==> src/rtl/pa_pkg.sv <==
// rtl/pa_pkg.sv - shared widths, instruction field layout and decode helper for the fetch unit
package pa_pkg;

  localparam int INSTR_W    = 32;
  localparam int ADDR_W     = 16;

  localparam int BRANCH_BIT = 31;
  localparam int FORMAT_BIT = 30;
  localparam int OPCODE_LSB = 23;
  localparam int OPCODE_W   = 7;
  localparam int PRIM_LSB   = 18;
  localparam int PRIM_W     = 5;
  localparam int SEC_LSB    = 2;
  localparam int SEC_W      = 16;

  typedef enum logic [1:0] {
    FUNC_ARITH  = 2'd0,
    FUNC_LDST   = 2'd1,
    FUNC_BRANCH = 2'd2,
    FUNC_REG    = 2'd3
  } func_type_e;

  typedef struct packed {
    logic [INSTR_W-1:0] word;
    logic [ADDR_W-1:0]  pc;
  } fetch_entry_t;

  typedef struct packed {
    logic                is_branch;
    logic                instr_format;
    logic [OPCODE_W-1:0] opcode;
    logic [PRIM_W-1:0]   prim_operand;
    logic [SEC_W-1:0]    sec_operand;
  } instr_fields_t;

  // Bits 1:0 of the word are reserved and deliberately not decoded.
  function automatic instr_fields_t decode_word(input logic [INSTR_W-1:0] word);
    instr_fields_t f;
    f.is_branch    = word[BRANCH_BIT];
    f.instr_format = word[FORMAT_BIT];
    f.opcode       = word[OPCODE_LSB +: OPCODE_W];
    f.prim_operand = word[PRIM_LSB +: PRIM_W];
    f.sec_operand  = word[SEC_LSB +: SEC_W];
    return f;
  endfunction

endpackage

==> src/rtl/fetch_queue.sv <==
// rtl/fetch_queue.sv - 2-entry {word, pc} FIFO with push, pop, flush and occupancy
module fetch_queue
  import pa_pkg::*;
(
  input  logic         clock_i,
  input  logic         reset_i,
  input  logic         flush_i,
  input  logic         push_i,
  input  fetch_entry_t push_data_i,
  input  logic         pop_i,
  output fetch_entry_t head_o,
  output logic [1:0]   count_o,
  output logic         empty_o
);

  fetch_entry_t mem_q [2];
  fetch_entry_t mem_d [2];
  logic         rd_ptr_q, rd_ptr_d;
  logic         wr_ptr_q, wr_ptr_d;
  logic [1:0]   count_q, count_d;

  // Push and pop together on a full queue is legal; push on full without pop is prevented upstream.
  always_comb begin
    mem_d    = mem_q;
    rd_ptr_d = rd_ptr_q;
    wr_ptr_d = wr_ptr_q;
    count_d  = count_q;
    if (flush_i) begin
      rd_ptr_d = 1'b0;
      wr_ptr_d = 1'b0;
      count_d  = 2'd0;
    end else begin
      if (push_i) begin
        mem_d[wr_ptr_q] = push_data_i;
        wr_ptr_d        = ~wr_ptr_q;
      end
      if (pop_i) begin
        rd_ptr_d = ~rd_ptr_q;
      end
      count_d = count_q + {1'b0, push_i} - {1'b0, pop_i};
    end
  end

  always_ff @(posedge clock_i) begin
    if (reset_i) begin
      mem_q    <= '{default: '0};
      rd_ptr_q <= 1'b0;
      wr_ptr_q <= 1'b0;
      count_q  <= 2'd0;
    end else begin
      mem_q    <= mem_d;
      rd_ptr_q <= rd_ptr_d;
      wr_ptr_q <= wr_ptr_d;
      count_q  <= count_d;
    end
  end

  assign head_o  = mem_q[rd_ptr_q];
  assign count_o = count_q;
  assign empty_o = (count_q == 2'd0);

endmodule

==> src/rtl/fetch_unit.sv <==
// rtl/fetch_unit.sv - instruction fetch with 2-deep queue, redirect flush; FETCH_PERF_COUNTERS_EN adds fetch/squash counters
module fetch_unit
  import pa_pkg::*;
#(
  parameter logic [ADDR_W-1:0] RESET_PC = 16'h0000
) (
  input  logic                clock_i,
  input  logic                reset_i,
  input  logic                enable_i,
  input  logic                stall_i,
  input  logic                redirect_i,
  input  logic [ADDR_W-1:0]   redirectAddr_i,
  output logic                imemReq_o,
  output logic [ADDR_W-1:0]   imemAddr_o,
  input  logic [INSTR_W-1:0]  imemData_i,
  output logic                enable_o,
  output logic                isBranch_o,
  output logic                instructionFormat_o,
  output logic [OPCODE_W-1:0] opcode_o,
  output logic [PRIM_W-1:0]   primOperand_o,
  output logic [SEC_W-1:0]    secOperand_o,
  output logic [ADDR_W-1:0]   pc_o
`ifdef FETCH_PERF_COUNTERS_EN
  ,
  output logic [31:0]         fetchCount_o,
  output logic [15:0]         squashCount_o
`endif
);

  logic [ADDR_W-1:0] pc_q, pc_d;
  logic              inflight_q, inflight_d;
  logic [ADDR_W-1:0] inflight_pc_q, inflight_pc_d;
  logic              out_valid_q, out_valid_d;
  instr_fields_t     out_fields_q, out_fields_d;
  logic [ADDR_W-1:0] out_pc_q, out_pc_d;

  logic              imem_req;
  logic [1:0]        outstanding;
  logic              pop_out;
  logic              q_push, q_pop, q_empty;
  logic [1:0]        q_count;
  fetch_entry_t      q_head, resp_entry, head_entry;

  fetch_queue u_queue (
    .clock_i     (clock_i),
    .reset_i     (reset_i),
    .flush_i     (redirect_i),
    .push_i      (q_push),
    .push_data_i (resp_entry),
    .pop_i       (q_pop),
    .head_o      (q_head),
    .count_o     (q_count),
    .empty_o     (q_empty)
  );

  // Queued entries plus the one response still on the bus bound new requests.
  assign outstanding = q_count + {1'b0, inflight_q};
  assign imem_req    = enable_i && !redirect_i && !reset_i && (outstanding < 2'd2);
  assign imemReq_o   = imem_req;
  assign imemAddr_o  = pc_q;

  // An arriving response bypasses the empty queue so decode sees it two cycles after the request.
  always_comb begin
    resp_entry      = '0;
    resp_entry.word = imemData_i;
    resp_entry.pc   = inflight_pc_q;
    head_entry      = q_empty ? resp_entry : q_head;
    pop_out         = (!q_empty || inflight_q) && !stall_i && !redirect_i;
    q_pop           = pop_out && !q_empty;
    q_push          = inflight_q && !redirect_i && !(pop_out && q_empty);
  end

  always_comb begin
    pc_d          = pc_q;
    inflight_d    = imem_req;
    inflight_pc_d = inflight_pc_q;
    out_valid_d   = 1'b0;
    out_fields_d  = out_fields_q;
    out_pc_d      = out_pc_q;
    if (redirect_i) begin
      pc_d = redirectAddr_i;
    end else begin
      if (imem_req) begin
        pc_d          = pc_q + 16'd1;
        inflight_pc_d = pc_q;
      end
      if (pop_out) begin
        out_valid_d  = 1'b1;
        out_fields_d = decode_word(head_entry.word);
        out_pc_d     = head_entry.pc;
      end
    end
  end

  always_ff @(posedge clock_i) begin
    if (reset_i) begin
      pc_q          <= RESET_PC;
      inflight_q    <= 1'b0;
      inflight_pc_q <= '0;
      out_valid_q   <= 1'b0;
      out_fields_q  <= '0;
      out_pc_q      <= '0;
    end else begin
      pc_q          <= pc_d;
      inflight_q    <= inflight_d;
      inflight_pc_q <= inflight_pc_d;
      out_valid_q   <= out_valid_d;
      out_fields_q  <= out_fields_d;
      out_pc_q      <= out_pc_d;
    end
  end

  assign enable_o            = out_valid_q;
  assign isBranch_o          = out_fields_q.is_branch;
  assign instructionFormat_o = out_fields_q.instr_format;
  assign opcode_o            = out_fields_q.opcode;
  assign primOperand_o       = out_fields_q.prim_operand;
  assign secOperand_o        = out_fields_q.sec_operand;
  assign pc_o                = out_pc_q;

`ifdef FETCH_PERF_COUNTERS_EN
  logic [31:0] fetch_count_q, fetch_count_d;
  logic [15:0] squash_count_q, squash_count_d;

  always_comb begin
    fetch_count_d  = fetch_count_q;
    squash_count_d = squash_count_q;
    if (out_valid_d && (fetch_count_q != 32'hFFFF_FFFF)) begin
      fetch_count_d = fetch_count_q + 32'd1;
    end
    if (redirect_i && (squash_count_q != 16'hFFFF)) begin
      squash_count_d = squash_count_q + 16'd1;
    end
  end

  always_ff @(posedge clock_i) begin
    if (reset_i) begin
      fetch_count_q  <= '0;
      squash_count_q <= '0;
    end else begin
      fetch_count_q  <= fetch_count_d;
      squash_count_q <= squash_count_d;
    end
  end

  assign fetchCount_o  = fetch_count_q;
  assign squashCount_o = squash_count_q;
`endif

endmodule

==> config.mk <==
export PLATFORM = asap7
export DESIGN_NAME = fetch_unit
export DESIGN_NICKNAME = d
export VERILOG_FILES = /design/src/rtl/pa_pkg.sv /design/src/rtl/fetch_queue.sv /design/src/rtl/fetch_unit.sv
export SDC_FILE = /design/constraint.sdc
export NUM_CORES = 1
export LEC_CHECK = 0
export BUFFER_PORTS_ARGS = -buffer_cell BUFx2_ASAP7_75t_R
export CORE_UTILIZATION = 63
export CORNER = BC
export DETAILED_ROUTE_END_ITERATION = 16
export GPL_TIMING_DRIVEN = 1
export PLACE_DENSITY = 0.87
export SETUP_SLACK_MARGIN = 30.0
export SYNTH_ARGS = -nofsm -noshare
export SYNTH_HDL_FRONTEND = slang
export SYNTH_SLANG_ARGS = --single-unit
export TNS_END_PERCENT = 30
==> constraint.sdc <==
# times in ps, capacitances in fF
create_clock -name clock_i -period 535 [get_ports clock_i]
set_clock_uncertainty 10 [all_clocks]
set_input_delay 26.75 -clock clock_i [delete_from_list [all_inputs] [get_ports clock_i]]
set_output_delay 26.75 -clock clock_i [all_outputs]
set_load 2 [all_outputs]
Word level (Yosys, flattened, before mapping)
Cells that the tools add are included.
Cells by class
  add/subtract/negate cells: 4
  magnitude comparators: 4
  mux-type cells: 10
  bitwise logic cells: 5
  reduce and logical (&&, ||, !) cells: 22
Operators by type and width (number)
  48-bit 2-to-1 mux: 5
  96-bit bitwise mux: 1
  48-bit demux with 1-bit select: 1
  16-bit 2-to-1 mux: 2
  16-bit by 1-bit adder with 16-bit output, second input constant: 1
  1-bit logical AND: 10
  2-bit AND reduction: 3
  1-bit zero test: 5
  2-bit by 1-bit adder with 2-bit output: 2
  2-bit >= comparator, second input constant: 2
  1-bit inverter with 2-bit output: 2
  1-bit inverter: 3
  2-bit zero test: 1
  2-bit by 1-bit < comparator with 1-bit output, second input constant: 1
  2-bit < comparator, second input constant: 1
  2-bit nonzero test: 1
  2-bit OR reduction: 1
  2-bit by 1-bit subtractor with 2-bit output: 1
  1-bit logical OR: 1
  1-bit 2-to-1 mux: 1
Word-level totals
  bits in registers: 180
  output and inout bits: 64
  logic and storage cells: 62

Longest topological paths before layout
Gate-level depths: netlist of the first run.
  depth after elaboration: 10
  gate-level depth with buffers: 8
  gate-level depth less buffers: 5

By module
From an unflattened synthesis of the first run, not the netlist that was laid out.
Unflattened totals
  cell total of the unflattened synthesis: 988
  area total of the unflattened synthesis: 126.686 sq um
Modules (own cells, without submodules)
  fetch_queue: instances 1, cells an instance 501, area an instance 66.587 sq um, seq. area each 29.160 sq um
  fetch_unit: instances 1, cells an instance 487, area an instance 60.099 sq um, seq. area each 23.328 sq um

Worst setup path before layout of the first run
OpenSTA, ideal clock, no wires.
  kind: register to register
  from: register inflight_q
  to: register inflight_pc_q[9]
  setup time: 15.2 ps
  arrival time: 179.8 ps
  data required time: 509.8 ps
  setup slack: 330.0 ps
  cell stages (with the launch flop): 9
  buffers on the path: 4
  period minus slack after synthesis: 205.0 ps
  cells stage by stage: DFFHQNx1 > BUFx3 > OA21x2 > OA211x2 > BUFx3 > BUFx4f > BUFx3 > NAND2x1 > OA211x2
On the way
  word-level cells in the longest chain between the ends: 4
Ends and longest elaborated chain
  start: declaration: line fetch_unit.sv:31  | logic inflight_q, inflight_d;
  start signal: assignment: line fetch_unit.sv:105  | inflight_q <= inflight_d;
  2-bit by 1-bit adder with 2-bit output: line fetch_unit.sv:57  | assign outstanding = q_count + {1'b0, inflight_q};
  2-bit < comparator: line fetch_unit.sv:58  | assign imem_req = enable_i && !redirect_i && !reset_i && (outstanding < 2'd2);
  1-bit logical AND: line fetch_unit.sv:58
  2-bit AND reduction (no source line)
  end signal: assignment: line fetch_unit.sv:106  | inflight_pc_q <= inflight_pc_d;
  end: declaration: line fetch_unit.sv:32  | logic [ADDR_W-1:0] inflight_pc_q, inflight_pc_d;
No other way between the ends.
A chain may end at the register's enable or synchronous reset.

Worst setup path after layout of the first run
  from: register u_queue.count_q[1] (netlist: u_queue.count_o[1])
  to: output imemReq_o
On the way
  word-level cells in the longest chain between the ends: 3
Ends and longest elaborated chain
  start: declaration: line fetch_queue.sv:20  | logic [1:0] count_q, count_d;
  start signal: assignment: line fetch_queue.sv:54  | count_q <= count_d;
  2-bit by 1-bit adder with 2-bit output: line fetch_unit.sv:57
  2-bit < comparator: line fetch_unit.sv:58
  1-bit logical AND: line fetch_unit.sv:58
  end: declaration: line fetch_unit.sv:13  | output logic imemReq_o,
No other way between the ends.

==> metrics.yaml, run 1 <==
routed_wire_length_per_instance_um: 1.96
timing.slew.headroom: 0.359
final_cell_mix: "BUFx2_ASAP7_75t_R, OA211x2_ASAP7_75t_R, DFFHQNx1_ASAP7_75t_R"
multiInputGateArea_um2: 57.0
area_growth_pct: 18.9
finalSetupViolCount: 0
logic_pwr_share: 0.089
r2r_setup_slack_ps: 169
powerDensity_nw_per_um2: 8030
cts_hold_bufs: 143
io-pin-count: 117
timing.final.crit_period_ps: 371
power_switching_mw: 0.256
drv_slew: 0
maxCapViolCount: 0
sequential_cell_area_um2: 51.3
cp-end-kind: "primary output"
drt_pre_antenna_iters: 4
synth.cell_area_um2: 121
dieHeight_um: 15.9
synth_cell_types: 31
crit_path_start_kind: "register"
worst_r2r_path_depth: 6
drt_iter0_markers: 259
final_design_area_no_fill_um2: 144
required_ps: 498
ant_nets: 0
crit_type: "reg2out"
dp_slack_ps: 179
layout.cells.most_common: "BUFx2_ASAP7_75t_R"
remaining_drc_errors: 0
grt_start_max_net_pins: 74
grt_usage: 0.120
detailed_placement_wirelength_estimate_um: 1390
synth_warnings: 1
period_utilization_post_route: 0.694
share_of_total_power_in_sequential_cells: 0.453
setup_slack_ps: 164
num_antenna_cells: 0
wirelength_um: 2460
route.detailed.vias_per_inst: 7.52
cts_inserted_buffers: 17
syn-num-nets: 988
post_cts_resized: 0
worstPathArrival_ps: 334
nets: 1191
internal-power_mw: 0.900
clockBufferDepth: 2
cellLeakagePower_nw: 95.2
vdd_ir_drop_max_uv: 2920
clock_tree_root_buffer_cell: "BUFx4_ASAP7_75t_R"
holdPathEnd: "u_queue.rd_ptr_q$_SDFFE_PP0P_"
detailed_place.area_um2: 126
core_region_area_um2: 190
worst_r2r_endpoint: "u_queue.mem_q[30]$_SDFFE_PP0P_"
ys_seq_area_frac: 0.424
worstMarginPinSlew_ps: 205
achievable_freq_mhz: 2690
h_tree_depth_reported_by_cts: 4
ys_seq_elements: 176
synthesis.area_per_instance_um2: 0.129
unrepaired_setup_endpoints_after_global_routing: "no"
start_util: 0.636
cts.clk_slew.worst_paths_ps: 16
cts_tree: "built"
finalSetupTns_ps: 0
gp_congestion: 0.546
finalHoldViolCount: 0
number_of_global_route_vias_before_repair: 8721
row_count: 51
routed-via-count: 9427
drive_gt1_frac: 0.487
crit_fanout: 43
tritoncts_num_sinks: 176
cts_setup_buffers: 0
final_layout_fill_cell_count: 854
finish.utilization: 0.756
die_area_um2: 252
worst_hold_path.num_cells: 4
r2r_start: "u_queue.count_o[1]$_SDFF_PP0_"
hold_path.startpoint: "stall_i"
power.switching_fraction: 0.222
clkPwrFrac: 0.458
overflow: 0
hold_path_class: "in2reg"
synth_cells: 935
insertion_delay_of_the_later_clocked_pin_in_the_worst_skew_pair_ps: 63
die_w_um: 15.9
run_status: "finished, final reports clean"
io_buffers: 114
grt_first_pass_wirelength_um: 3970
[routing by layer]
metal / GRT usage / up-vias / share of wire / wire (µm)
M4: 0.0345 / 93 / 0.11 / 266
M2: 0.260 / 5029 / 0.35 / 866
M1: - / 3639 / - / -
M3: 0.250 / 666 / 0.50 / 1240
M7: 0 / - / 0 / 0
M5: 0.0382 / 0 / 0.036 / 89
M6: 0 / 0 / 0 / 0
[kinds of logic (layout without fill, tap and decap cells)]
kind of cell,after synthesis,count (layout),share of synthesized area
AOI/OAI and AO/OA,275,275,0.273
and+or+nand+nor,268,268,0.198
buffers and inverters,216,432,0.105
DFF,176,176,0.424
[layout make-up]
type | instances | area share
Multi-Input combinational cell | 543 | 0.396
Sequential cell | 176 | 0.357
Timing Repair Buffer | 278 | 0.144
Clock buffer | 27 | 0.0425
Inverter | 122 | 0.0372
Tap cell | 102 | 0.0207
Clock inverter | 5 | 0.00354
[flip-flops by register name (all words and copies together) (netlist names), 2 cells and up]
register	count
secOperand_o	16
pc_o	16
primOperand_o	5
inflight_pc_q	16
imemAddr_o	16
u_queue.mem_q	92
u_queue.count_o	2
opcode_o	7
[critical path, cell delays in order (launching register included)]
cell and delay (ps):
DFFHQNx1_ASAP7_75t_R 117, NOR3x1_ASAP7_75t_R 28, OA211x2_ASAP7_75t_R 68, BUFx2_ASAP7_75t_R 37
[power by group through the flow]
stage | logic [mW] | clock network (mW) | registers (mW)
floorplan | 0.0653 | 0 | 0.535
global placement | 0.0796 | 0 | 0.539
detailed placement | 0.0801 | 0 | 0.539
CTS | 0.100 | 0.531 | 0.524
global route | 0.107 | 0.545 | 0.524
finish | 0.103 | 0.529 | 0.524
[stage by stage]
step | total power, mW | instances | hold slack (ps)
2_1_floorplan | 0.601 | 935 | 27.8
3_3_place_gp | 0.619 | 1068 | 30.3
3_5_place_dp | 0.619 | 1069 | 30.0
4_1_cts | 1.15 | 1244 | 0.110
5_1_grt | 1.18 | 1253 | 0.100
6_report | 1.16 | 1253 | 2.00
[worst max-delay path by stage]
stage / end / start / slack, ps
after floorplan: inflight_pc_q[9]$_SDFFE_PP0P_ / inflight_q$_SDFF_PP0_ / 330
after global placement: imemAddr_o[14]$_SDFFE_PP0P_ / u_queue.count_o[1]$_SDFF_PP0_ / 183
after detailed placement: imemAddr_o[14]$_SDFFE_PP0P_ / u_queue.count_o[1]$_SDFF_PP0_ / 179
after CTS: imemReq_o / u_queue.count_o[1]$_SDFF_PP0_ / 174
after global routing: imemReq_o / u_queue.count_o[1]$_SDFF_PP0_ / 158
final: imemReq_o / u_queue.count_o[1]$_SDFF_PP0_ / 164
[synth_stat cells, drive strengths merged]
| cell | instances | area (µm²) |
|---|---|---|
| AND2 | 25 | 2.19 |
| DFFHQN | 176 | 51.3 |
| OR4 | 3 | 0.306 |
| AND3 | 34 | 2.97 |
| BUF | 94 | 7.44 |
| AO31 | 1 | 0.233 |
| NAND2 | 145 | 12.7 |
| AO33 | 1 | 0.146 |
| AO221 | 20 | 2.92 |
| OR2 | 3 | 0.292 |
| INV | 122 | 5.34 |
| OR5 | 2 | 0.233 |
| OA211 | 187 | 21.8 |
| AOI21 | 3 | 0.350 |
| OAI22 | 1 | 0.146 |
| NOR2 | 10 | 0.933 |
| AND4 | 2 | 0.204 |
| AOI211 | 16 | 2.80 |
| NOR3 | 3 | 0.481 |
| AO21 | 13 | 1.15 |
| OA21 | 25 | 2.55 |
| OR3 | 41 | 3.64 |
| AO32 | 8 | 0.933 |
No activity file was read; power rests on OpenSTA's default activity.
==> inputs of run 2 (changes only) <==
--- a/config.mk
+++ b/config.mk
@@ -5,12 +5,13 @@
 export SDC_FILE = /design/constraint.sdc
 export NUM_CORES = 1
 export LEC_CHECK = 0
+export ABC_AREA = 1
 export BUFFER_PORTS_ARGS = -buffer_cell BUFx2_ASAP7_75t_R
-export CORE_UTILIZATION = 63
+export CORE_UTILIZATION = 53
 export CORNER = BC
 export DETAILED_ROUTE_END_ITERATION = 16
 export GPL_TIMING_DRIVEN = 1
-export PLACE_DENSITY = 0.87
+export PLACE_DENSITY = 0.78
 export SETUP_SLACK_MARGIN = 30.0
 export SYNTH_ARGS = -nofsm -noshare
 export SYNTH_HDL_FRONTEND = slang
==> constraint.sdc (replaced) <==
# times in ps, capacitances in fF
create_clock -name clock_i -period 310 [get_ports clock_i]
set_clock_uncertainty 10 [all_clocks]
set_input_delay 15.5 -clock clock_i [delete_from_list [all_inputs] [get_ports clock_i]]
set_output_delay 15.5 -clock clock_i [all_outputs]
set_load 2 [all_outputs]
==> metrics.yaml, run 2 <==
non_filler_instance_count_after_layout: 1402
gp_congestion: 0.543
drt_pre_antenna_iters: 4
grt_first_pass_wirelength_um: 4110
synth-async-reset-ratio: 0
synth_warnings: 1
insertion_delay_of_the_later_clocked_pin_in_the_worst_skew_pair_ps: 64
grt_usage: 0.101
cellLeakagePower_nw: 102
synth-main-ff-cell: "DFFHQNx1_ASAP7_75t_R"
core_region_area_um2: 232
io_buffers: 114
required_ps: 285
setup_slack_ps: 39.2
largest_register_ffs: 92
registers.top_by_ff_count: "u_queue.mem_q"
drt_iter0_markers: 195
layout.cells.most_common: "BUFx2_ASAP7_75t_R"
finalHoldViolCount: 0
remaining_drc_errors: 0
wirelength_um: 2460
powerDensity_nw_per_um2: 12800
cts_tree: "built"
start_util: 0.542
overflow: 0
unrepaired_setup_endpoints_after_global_routing: "no"
finalSetupViolCount: 0
vdd_ir_drop_max_uv: 5080
period_utilization_post_route: 0.874
worstPathArrival_ps: 245
crit_fanout: 22
achievable_freq_mhz: 3690
routed-via-count: 9377
clock_tree_root_buffer_cell: "BUFx4_ASAP7_75t_R"
synth.cell_area_um2: 126
route.detailed.vias_per_inst: 6.69
detailed_placement_wirelength_estimate_um: 1500
worst_r2r_path_depth: 7
hold_path_class: "in2reg"
drive_gt1_frac: 0.449
timing.slew.headroom: 0.587
syn-num-nets: 1056
max_stage_delay_ps: 45
synthesis.area_per_instance_um2: 0.125
io-pin-count: 117
num_antenna_cells: 0
row_count: 56
hold_path.startpoint: "reset_i"
run_status: "finished, final reports clean"
tritoncts_num_sinks: 176
setup_crit_start: "u_queue.count_o[0]$_SDFF_PP0_"
synth_area_leader_cell: "DFFHQNx1_ASAP7_75t_R"
cts_setup_buffers: 0
design_power_total_mw: 1.97
finalSetupTns_ps: 0
clockBufferDepth: 2
maxCapViolCount: 0
grt_start_max_net_pins: 68
routed_wire_length_per_instance_um: 1.76
dieHeight_um: 17.4
drv_slew: 0
nets: 1330
worst_hold_path.num_cells: 3
worstMarginPinSlew_ps: 132
r2r_start: "u_queue.count_o[1]$_SDFF_PP0_"
cp_cell_sequence: "BUFx3 -> NOR2x1 -> XOR2x2 -> NAND2x2 -> INVx3 -> BUFx2"
crit_type: "reg2out"
crit_path_start_kind: "register"
die_area_um2: 303
die_w_um: 17.4
cts_inserted_buffers: 17
timing.final.crit_period_ps: 271
yosys.cell_count.top_type: "DFFHQNx1_ASAP7_75t_R"
netlist_top_cells_count: "DFFHQNx1_ASAP7_75t_R, INVx1_ASAP7_75t_R, AOI21x1_ASAP7_75t_R"
dp_slack_ps: 61.2
ys_seq_elements: 176
final_cell_mix: "BUFx2_ASAP7_75t_R, DFFHQNx1_ASAP7_75t_R, INVx1_ASAP7_75t_R"
synth_cell_types: 25
cp-end-kind: "primary output"
place_inst: 1173
area_growth_pct: 22.2
number_of_global_route_vias_before_repair: 9007
ys_seq_area_frac: 0.408
yosysTopAreaCellShare: 0.408
largest_cells_by_area_after_synthesis: "DFFHQNx1_ASAP7_75t_R, AOI21x1_ASAP7_75t_R, OA21x2_ASAP7_75t_R"
h_tree_depth_reported_by_cts: 4
cp_slowest_cell: "DFFHQNx1_ASAP7_75t_R"
cts.clk_slew.worst_paths_ps: 13
synth_cells: 1003
ant_nets: 0
==> run 2: per-layer routing <==
metal,GRT usage,part of all wire,wire [µm],up-vias
M2,0.228,0.39,972,4995
M7,0,0,0,-
M5,0.0203,0.020,50,0
M3,0.214,0.49,1220,469
M6,0,0,0,0
M1,-,-,-,3841
M4,0.0291,0.090,221,72
==> run 2: cells by family (layout without fill, tap and decap cells) <==
group                     after synthesis  in the layout  share of synthesized area
xor gates and xnor gates                6              6                    0.00765
buffers and inverters                 223            510                      0.105
DFF                                   176            176                      0.408
and+or+nand+nor                       193            193                      0.138
AOI/OAI and AO/OA                     405            405                      0.341
==> run 2: power breakdown <==
| part | internal (mW) | leakage (nW) | switching, mW | total (mW) |
|---|---|---|---|---|
| Clock | 0.479 | 5.58 | 0.357 | 0.836 |
| Sequential | 0.883 | 28.9 | 0.0181 | 0.902 |
| Combinational | 0.120 | 67.3 | 0.109 | 0.229 |
| Total | 1.48 | 102 | 0.484 | 1.97 |
==> run 2: cell type report <==
type	instances	area [µm²]
Clock buffer	21	4.91
Inverter	148	6.58
Multi-Input combinational cell	604	61.2
Clock inverter	11	1.63
Sequential cell	176	51.3
Fill cell	1106	78.2
Tap cell	112	3.27
Timing Repair Buffer	330	24.7
==> run 2: worst paths after layout <==
path         slack [ps]                              to
min                 0.2  u_queue.mem_q[30]$_SDFFE_PP0P_
max reg2reg          68        opcode_o[6]$_SDFFE_PP0P_
max                  39                       imemReq_o
min reg2reg          26  u_queue.mem_q[31]$_SDFFE_PP0P_
==> run 2: timing repair <==
| action | 4_1_cts | 5_1_grt |
|---|---|---|
| endpoints found under the setup margin | 1 | 0 |
| hold buffers | 197 | 0 |
| hold endpoints to repair | 113 | 0 |
| gates resized for setup | 1 | 0 |
==> run 2: stage by stage <==
stage	area, µm²	hold slack, ps	utilization
after global routing	154	0.408	0.663
after global placement	133	22.1	0.572
final	154	0.237	0.663
after floorplan	126	9.15	-
after CTS	154	0.111	0.663
after detailed placement	133	22.5	0.572
==> run 2: critical path: cells and delay by family (launching register included) <==
family                    cells  cell delay (ps)
buffers and inverters         3               79
DFF                           1               45
xor gates and xnor gates      1               31
and+or+nand+nor               2               20
